File: src/rtl/fifo_feed_ctrl.sv
// Streams len 64-bit words from 128-bit memory lines into a 2-deep dual-write
// fifo, tracking fifo occupancy locally to choose between paired and single writes.
module fifo_feed_ctrl #(
    parameter int ADDR_W = 32,
    parameter int LEN_W  = 16
) (
    input  logic              clk,
    input  logic              rst,
    input  logic              start_i,
    input  logic [ADDR_W-1:0] base_addr_i,
    input  logic [LEN_W-1:0]  len_i,
    output logic              busy_o,
    output logic              done_o,
    output logic              mem_req_o,
    output logic [ADDR_W-1:0] mem_addr_o,
    input  logic              mem_gnt_i,
    input  logic              mem_rvalid_i,
    input  logic [127:0]      mem_rdata_i,
    output logic              fifo_w2entry_o,
    output logic [127:0]      fifo_wd_o,
    output logic              fifo_wen_o,
    output logic              fifo_ren_o,
    input  logic              fifo_empty_i,
    input  logic [63:0]       fifo_rd_i,
    output logic              out_valid_o,
    output logic [63:0]       out_data_o,
    input  logic              out_ready_i
);

    typedef enum logic [1:0] {IDLE, RUN, DRAIN, DONE} state_t;

    state_t              state_q, state_d;
    logic [LEN_W-1:0]    len_q, len_d;
    logic [ADDR_W-1:0]   addr_q, addr_d;
    logic [LEN_W-1:0]    lines_left_q, lines_left_d;
    logic [LEN_W-1:0]    delivered_q, delivered_d;
    logic                outstanding_q, outstanding_d;
    logic [127:0]        hold_q, hold_d;
    logic                hold_valid_q, hold_valid_d;
    logic                hold_two_q, hold_two_d;   // hold_cnt==2
    logic [1:0]          occ_q, occ_d;

    logic       rd_eff;
    logic [1:0] space;
    logic [1:0] wr_words;

    assign out_valid_o = ~fifo_empty_i;
    assign out_data_o  = fifo_rd_i;
    assign fifo_ren_o  = out_valid_o & out_ready_i;
    assign fifo_wd_o   = hold_q;
    assign mem_addr_o  = addr_q;
    assign busy_o      = (state_q != IDLE);
    assign done_o      = (state_q == DONE);

    // Reads only count against the model when it believes the fifo holds data.
    assign rd_eff = fifo_ren_o & (occ_q != 2'd0);
    assign space  = 2'd2 - occ_q + {1'b0, rd_eff};

    always_comb begin
        state_d        = state_q;
        len_d          = len_q;
        addr_d         = addr_q;
        lines_left_d   = lines_left_q;
        delivered_d    = delivered_q;
        outstanding_d  = outstanding_q;
        hold_d         = hold_q;
        hold_valid_d   = hold_valid_q;
        hold_two_d     = hold_two_q;
        fifo_wen_o     = 1'b0;
        fifo_w2entry_o = 1'b0;
        wr_words       = 2'd0;

        mem_req_o = (state_q == RUN) && (lines_left_q != '0) && !outstanding_q && !hold_valid_q;

        if (hold_valid_q && space != 2'd0) begin
            fifo_wen_o = 1'b1;
            if (hold_two_q && space == 2'd2) begin
                fifo_w2entry_o = 1'b1;
                wr_words       = 2'd2;
                hold_valid_d   = 1'b0;
            end else if (hold_two_q) begin
                wr_words       = 2'd1;
                hold_d[63:0]   = hold_q[127:64];
                hold_two_d     = 1'b0;
            end else begin
                wr_words       = 2'd1;
                hold_valid_d   = 1'b0;
            end
        end
        occ_d = occ_q + wr_words - {1'b0, rd_eff};

        if (mem_req_o && mem_gnt_i) begin
            outstanding_d = 1'b1;
            addr_d        = addr_q + ADDR_W'(16);
            lines_left_d  = lines_left_q - LEN_W'(1);
        end

        // Only one line is ever in flight, so lines_left==0 marks the last one.
        if (outstanding_q && mem_rvalid_i && state_q == RUN) begin
            hold_d        = mem_rdata_i;
            hold_valid_d  = 1'b1;
            outstanding_d = 1'b0;
            hold_two_d    = !(lines_left_q == '0 && len_q[0]);
        end

        if (busy_o && fifo_ren_o)
            delivered_d = delivered_q + LEN_W'(1);

        case (state_q)
            IDLE: begin
                if (start_i) begin
                    len_d        = len_i;
                    addr_d       = base_addr_i;
                    lines_left_d = (len_i >> 1) + LEN_W'(len_i[0]);
                    delivered_d  = '0;
                    state_d      = (len_i != '0) ? RUN : DONE;
                end
            end
            RUN: begin
                if (lines_left_q == '0 && !outstanding_q && !hold_valid_q)
                    state_d = DRAIN;
            end
            DRAIN: begin
                if (delivered_q == len_q)
                    state_d = DONE;
            end
            default: state_d = IDLE;
        endcase
    end

    always_ff @(posedge clk) begin
        if (rst) begin
            state_q       <= IDLE;
            len_q         <= '0;
            addr_q        <= '0;
            lines_left_q  <= '0;
            delivered_q   <= '0;
            outstanding_q <= 1'b0;
            hold_q        <= '0;
            hold_valid_q  <= 1'b0;
            hold_two_q    <= 1'b0;
            occ_q         <= '0;
        end else begin
            state_q       <= state_d;
            len_q         <= len_d;
            addr_q        <= addr_d;
            lines_left_q  <= lines_left_d;
            delivered_q   <= delivered_d;
            outstanding_q <= outstanding_d;
            hold_q        <= hold_d;
            hold_valid_q  <= hold_valid_d;
            hold_two_q    <= hold_two_d;
            occ_q         <= occ_d;
        end
    end

endmodule
File: config.mk
export PLATFORM = asap7
export DESIGN_NAME = fifo_feed_ctrl
export DESIGN_NICKNAME = d
export VERILOG_FILES = /design/src/rtl/fifo_feed_ctrl.sv
export SDC_FILE = /design/constraint.sdc
export NUM_CORES = 1
export LEC_CHECK = 0
export BUFFER_PORTS_ARGS = -buffer_cell BUFx4_ASAP7_75t_R
export CAP_MARGIN = 0
export CORE_ASPECT_RATIO = 1.1
export CORE_MARGIN = 1.2
export CORE_UTILIZATION = 52
export CORNER = WC
export CTS_CLUSTER_DIAMETER = 15
export DETAILED_ROUTE_END_ITERATION = 8
export GPL_TIMING_DRIVEN = 1
export PLACE_DENSITY = 0.8
export SKIP_LAST_GASP = 1
export SYNTH_ARGS = -nofsm -noshare
export SYNTH_HDL_FRONTEND = slang
export SYNTH_SLANG_ARGS = --single-unit
File: constraint.sdc
# times in ps, capacitances in fF
create_clock -name clk -period 561 [get_ports clk]
set_clock_uncertainty 10 [all_clocks]
set_input_delay 112.2 -clock clk [delete_from_list [all_inputs] [get_ports clk]]
set_output_delay 112.2 -clock clk [all_outputs]
set_load 2 [all_outputs]
== After elaboration in Yosys (flattened, before gate mapping) ==
Index checks and enable logic that the tools add are counted.
Storage, ports and cells
  logic and storage cells: 92
  output and inout port bits: 231
  bits of input ports: 247
  bits in registers: 215
Operators by class
  mux-type cells: 30
  add/sub/neg operators: 8
  equal/unequal tests: 10
  bitwise logic cells: 3
  reduce and logical (&&, ||, !) cells: 30
Operators with widths (count)
  64-bit 2-to-1 mux: 4
  16-bit 2-to-1 mux: 6
  32-bit 2-to-1 mux: 3
  32-bit by 5-bit adder with 32-bit output (second input constant): 1
  16-bit nonzero test: 2
  15-bit by 1-bit adder with 16-bit output: 1
  16-bit by 1-bit adder with 16-bit output (second input constant): 1
  16-bit equality test: 1
  16-bit zero test: 1
  16-bit by 1-bit subtractor with 16-bit output (second input constant): 1
  1-bit logical AND: 12
  2-bit 2-to-1 mux: 6
  1-bit 2-to-1 mux: 10
  2-bit nonzero test: 5
  2-bit equality test (second input constant): 3
  2-bit case mux with 3 select lines: 1
  2-bit AND reduction: 3
  3-bit AND reduction: 2
  2-bit by 1-bit != test with 1-bit output (second input constant): 2
  2-bit != test (second input constant): 2
  1-bit zero test: 3
  3-bit by 1-bit != test with 1-bit output (second input constant): 1
  2-bit by 1-bit adder with 2-bit output: 1
  2-bit adder: 1
  other kinds (7): 8

== Depth between registers and ports, before layout ==
  depth in word-level cells: 10
  depth in mapped cells: 9
  gate-level depth less buffers: 5

== Worst setup path after synthesis ==
OpenSTA, ideal clock, no wires.
  kind: reg2reg
  start point: reg addr_q[7] (netlist: mem_addr_o[7])
  end point: reg addr_q[28] (netlist: mem_addr_o[28])
  slack: 23.0 ps
  setup time: 7.9 ps
  data required time: 543.1 ps
  path buffers: 3
  arrival time: 520.0 ps
  cell stages (with the launch flop): 9
  period minus slack after synthesis: 538.0 ps
  cells stage by stage: DFFHQNx1 -> OR5x1 -> BUFx6f -> OR2x2 -> BUFx6f -> OR5x1 -> OR5x1 -> OA211x2 -> BUFx6f
Between the ends
  cells in the longest elaborated chain, start to end: 4
RTL lines
  from (decl): line 34  | logic [ADDR_W-1:0] addr_q, addr_d;
  from (signal assigned): line 146  | addr_q <= addr_d;
  32-bit by 5-bit adder with 32-bit output (*): line 94  | addr_d = addr_q + ADDR_W'(16);
  32-bit 2-to-1 mux (*): line 92  | if (mem_req_o && mem_gnt_i) begin
  32-bit 2-to-1 mux: line 111  | if (start_i) begin
  32-bit 2-to-1 mux (*): line 109  | case (state_q)
Every way passes the cells marked *; elsewhere a longest branch is shown, timed or not.
A chain may end at the register's enable or synchronous reset.

== Final worst setup path ==
  start point: reg lines_left_q[13]
  end point: out mem_req_o
Between the ends
  cells in the longest elaborated chain, start to end: 4
RTL lines
  from (decl): line 35  | logic [LEN_W-1:0] lines_left_q, lines_left_d;
  from (signal assigned): line 147  | lines_left_q <= lines_left_d;
  16-bit nonzero test: line 73  | mem_req_o = (state_q == RUN) && (lines_left_q != '0) && !outstanding_q && !hold_valid_q;
  1-bit logical AND (3 in series): line 73
  to (decl): line 14  | output logic mem_req_o,
Every way passes these cells.

==> summary by stage <==
Status
The run finished with clean final reports.

Finish
The fraction of layout instances using a drive strength above 1 is 49.88%. In the layout the commonest cells are 351 x BUFx4_ASAP7_75t_R, 215 x DFFHQNx1_ASAP7_75t_R, 194 x INVx1_ASAP7_75t_R, 173 x OA211x2_ASAP7_75t_R, 100 x NAND2x1_ASAP7_75t_R. The most common cell after layout, fill and taps aside is BUFx4_ASAP7_75t_R. The final non-filler cell area is 206.2 um2.

The count of antenna diodes in the layout is 0. From synthesis to final layout, the design area changed by 15.79%. The count of filler cells inserted in the layout is 1,746. The final layout contains 1,854 nets. The post-route non-filler standard cell count is 1,768.

GRT
The via count of the first global-routing pass is 12.20k. The total overflow left after global routing is 0. The first global-routing pass estimated 6602 um of wire.

The global router's overall resource usage is 11.51%. Entering global routing, the biggest net connects 65 pins.

Place
OpenSTA, run right after detailed placement, puts the worst setup slack at 42.74 ps. The total instance count after detailed placement is 1,702. The area of placed instances is 197.4 um2.

Once detailed placement completed, the half-perimeter wirelength came to 3248 um. The count of input and output buffers is 349. The weighted congestion reported at the end of routability-driven placement is 0.6011.

Synthesis
The number of nets handed over by synthesis was 1,745. Yosys attributes the largest share of cell area to DFFHQNx1_ASAP7_75t_R 35%, BUFx2_ASAP7_75t_R 13%, OA211x2_ASAP7_75t_R 11%. The total number of yosys warnings is 1. The area share of fa/ha/maj cells after synthesis is 0%. Synthesis handed over a netlist of 1,498 instances. The cell area that synthesis handed to floorplanning was 178.1 um2.

In this run the mean area of a mapped cell was 0.1189 um2. The synthesized-area fraction occupied by ao, oa, aoi and oai cells is 23.32%. The simple logic cell fraction of the synthesized area is 20.12%. The synthesized design spends more area on one cell type than any other, namely DFFHQNx1_ASAP7_75t_R. The async set-or-reset flop fraction in the synthesized netlist is 0%. The primary flip-flop cell chosen by synthesis mapping is DFFHQNx1_ASAP7_75t_R. Of the total synthesized cell area, the portion taken by XOR and XNOR cells is 3.061%.

After synthesis, the largest area contributor takes up 35.20% of total cell area. The number of distinct standard cells referenced by the synthesized netlist is 39. The main combinational cell family by area after synthesis is compound AO/OA/AOI/OAI gates. The post-synthesis sequential element count is 215. The part of the Yosys area used for sequential elements is 35.20%.

Clock tree
The maximum buffer depth of the clock tree is 3. The number of clock buffers inserted by TritonCTS is 27. The clock reaches the later pin of the worst-skew pair after 145 ps. TritonCTS built the clock tree.

For this design, the sink count on the clock tree is 215. CTS built an H-tree with a depth of 1. The tree is rooted in a BUFx4_ASAP7_75t_R. Clock-pin slew was measured on the worst setup and hold paths at 23 ps.

Route
After detailed routing, the average wire length per cell comes to 2.467 um. The first routing iteration left 367 violations. The wire length after detailed routing is 4362 um. Across all layers, the routed design uses 13.35k vias. The first TritonRoute pass finished after 4 iterations.

For this run, design rule violations remaining after detail routing come to 0. The remaining antenna violation count is 0. The via count normalized by instance count is 7.552.

Worst setup path
For the worst setup path, the data required time is 439 ps. Among all stages on the critical path, the largest delay is contributed by DFFHQNx1_ASAP7_75t_R. The buffering stage count on the worst path with inverters included is 1. In this run the critical register-to-register path is launched from mem_addr_o[10]. The worst reg-to-reg path cell count is 5. The worst setup path is of the reg2out kind. The type of element capturing the critical path is a primary output. Walking the worst path, the cells encountered are AND4x2, AND5x2, AND2x4, NOR2x2, BUFx6f. The top fanout value on the critical path is 2. In this design, the largest share of critical-path delay is due to simple AND/OR/NAND/NOR gates. The data arrival time of the critical path is 420 ps. The worst setup path is launched from a flip-flop. The stage delay of the slowest cell on the critical path is 84 ps. The worst register-to-register path has a setup slack of 56 ps. The endpoint identified for the worst register-to-register timing path is mem_addr_o[28].

STA
Once routing completed, OpenROAD measured the worst setup slack at 18.35 ps. Setup repair after global routing could not meet its margin everywhere. The worst path uses 96.73% of the clock period.

The number of slew-limit violations in the final report is 0. Derived from the worst setup path, the maximum achievable clock frequency is 1843 MHz. The actual slew at the worst max-slew pin is 207.5 ps. Measured against its own limit, the worst slew margin works out to 35.16%. Setup violations remaining at the end of the flow were counted as 0. The final critical-path required period is 542.6 ps. The number of hold-slack violations in the final timing report is 0. The total negative slack is 0 ps.

Power and ir drop
The analysis attributes to cell leakage a power of 3.110 uW. Power spread over the standard cell area amounts to 4352 nW/um2. The worst-case IR drop observed on VDD is 0.001646 V.

Floorplan
478 I/O pins were placed. The die area is 437.2 um2. The core region is 337.5 um2. The initial utilization of the core area, before any placement, comes to 52.78%. The die is 21.81 um tall.

The width of the die is 20.05 um. The floorplan has 71 rows.

Min path
The worst hold-check path type is in2reg. The capture endpoint of the worst hold path is mem_addr_o[19]. Along the worst hold path, the cell count comes to 3. The worst hold path begins at base_addr_i[19].

Job
The number of max-capacitance violations reported is 0.
-- layout make-up --
| class | count | area (um2) | area share [%] |
|---|---|---|---|
| Multi-Input combinational cell | 763 | 83.50 | 40.48 |
| Inverter | 196 | 8.631 | 4.185 |
| Tap cell | 142 | 4.141 | 2.008 |
| Clock inverter | 2 | 0.1458 | 0.07069 |
| Sequential cell | 215 | 62.69 | 30.40 |
| Timing Repair Buffer | 404 | 40.44 | 19.61 |
| Clock buffer | 46 | 6.692 | 3.245 |
-- what timing repair did --
| action | 4_1_cts | 5_1_grt |
|---|---|---|
| endpoints found under the hold margin | 0 | 2 |
| setup buffers | 16 | 1 |
| setup endpoints to repair | 2 | 1 |
| hold buffers | 0 | 2 |
| pin swaps | 5 | 2 |
| resized for setup | 7 | 4 |
-- flip-flops by register name, summed over array words and instances (netlist names), 2 cells and up --
signal	flops
occ_q	2
state_q	2
fifo_wd_o	128
mem_addr_o	32
len_q	16
delivered_q	16
lines_left_q	16
-- logic make-up (layout without fill, tap and decap cells) --
kind of cell	after synthesis	count (layout)
DFF	215	215
xor gates and xnor gates	34	34
AOI/OAI and AO/OA	343	343
and+or+nand+nor	386	386
buffers and inverters	520	648
-- worst max-delay path by stage --
stage / from / to / slack [ps] / cells past startpoint
final: lines_left_q[13] / mem_req_o / 18 / 5
after global routing: lines_left_q[9] / mem_req_o / -1 / 5
after CTS: lines_left_q[9] / mem_req_o / -1 / 5
after detailed placement: out_ready_i / fifo_wd_o[59] / 43 / 7
after global placement: out_ready_i / fifo_wd_o[45] / 43 / 7
after floorplan: mem_addr_o[7] / mem_addr_o[28] / 23 / 8
-- worst reg2reg max path, stage delays in order, from the launching register on --
cell                  delay, ps
DFFHQNx1_ASAP7_75t_R         99
OR5x2_ASAP7_75t_R            97
OR2x2_ASAP7_75t_R            62
OR5x1_ASAP7_75t_R            96
OR5x1_ASAP7_75t_R            77
OA211x2_ASAP7_75t_R          55
-- metal layers --
layer	wire (um)	global-route usage, %	vias up
M4	602	4.816	277
M2	1561	25.78	6963
M3	1938	21.80	962
M5	239	3.677	42
M6	21	0.6218	0
M1	-	-	5108
M7	0	0	-
-- report_power, final --
part	total, uW	internal (uW)	switching (uW)
registers	403	387	15.4
logic	194	105	86.5
clock network	301	172	128
total	898	664	230
-- per-stage QoR --
stage                     hold slack, ps  utilization [%]  total power, uW
after floorplan                    77.14                -            556.7
after global placement             80.87            58.49            597.5
after detailed placement           83.63            58.49            599.0
after CTS                          1.439            61.01            898.4
after global routing               2.884            61.12            922.4
final                              14.03            61.12            897.6
-- synth_stat cells (all sizes together), types with 2 or more instances --
library cell,count
AND2,26
AND3,33
AND4,12
AND5,20
AO21,19
AO22,65
AO221,12
AO32,7
AOI21,15
AOI211,5
AOI22,2
AOI221,5
BUF,324
DFFHQN,215
INV,196
NAND2,100
NAND3,2
NOR2,22
NOR3,4
OA21,23
OA211,173
OAI21,12
OR2,87
OR3,38
OR4,32
OR5,10
XNOR2,26
XOR2,8
(Power assumes the default switching activity.)
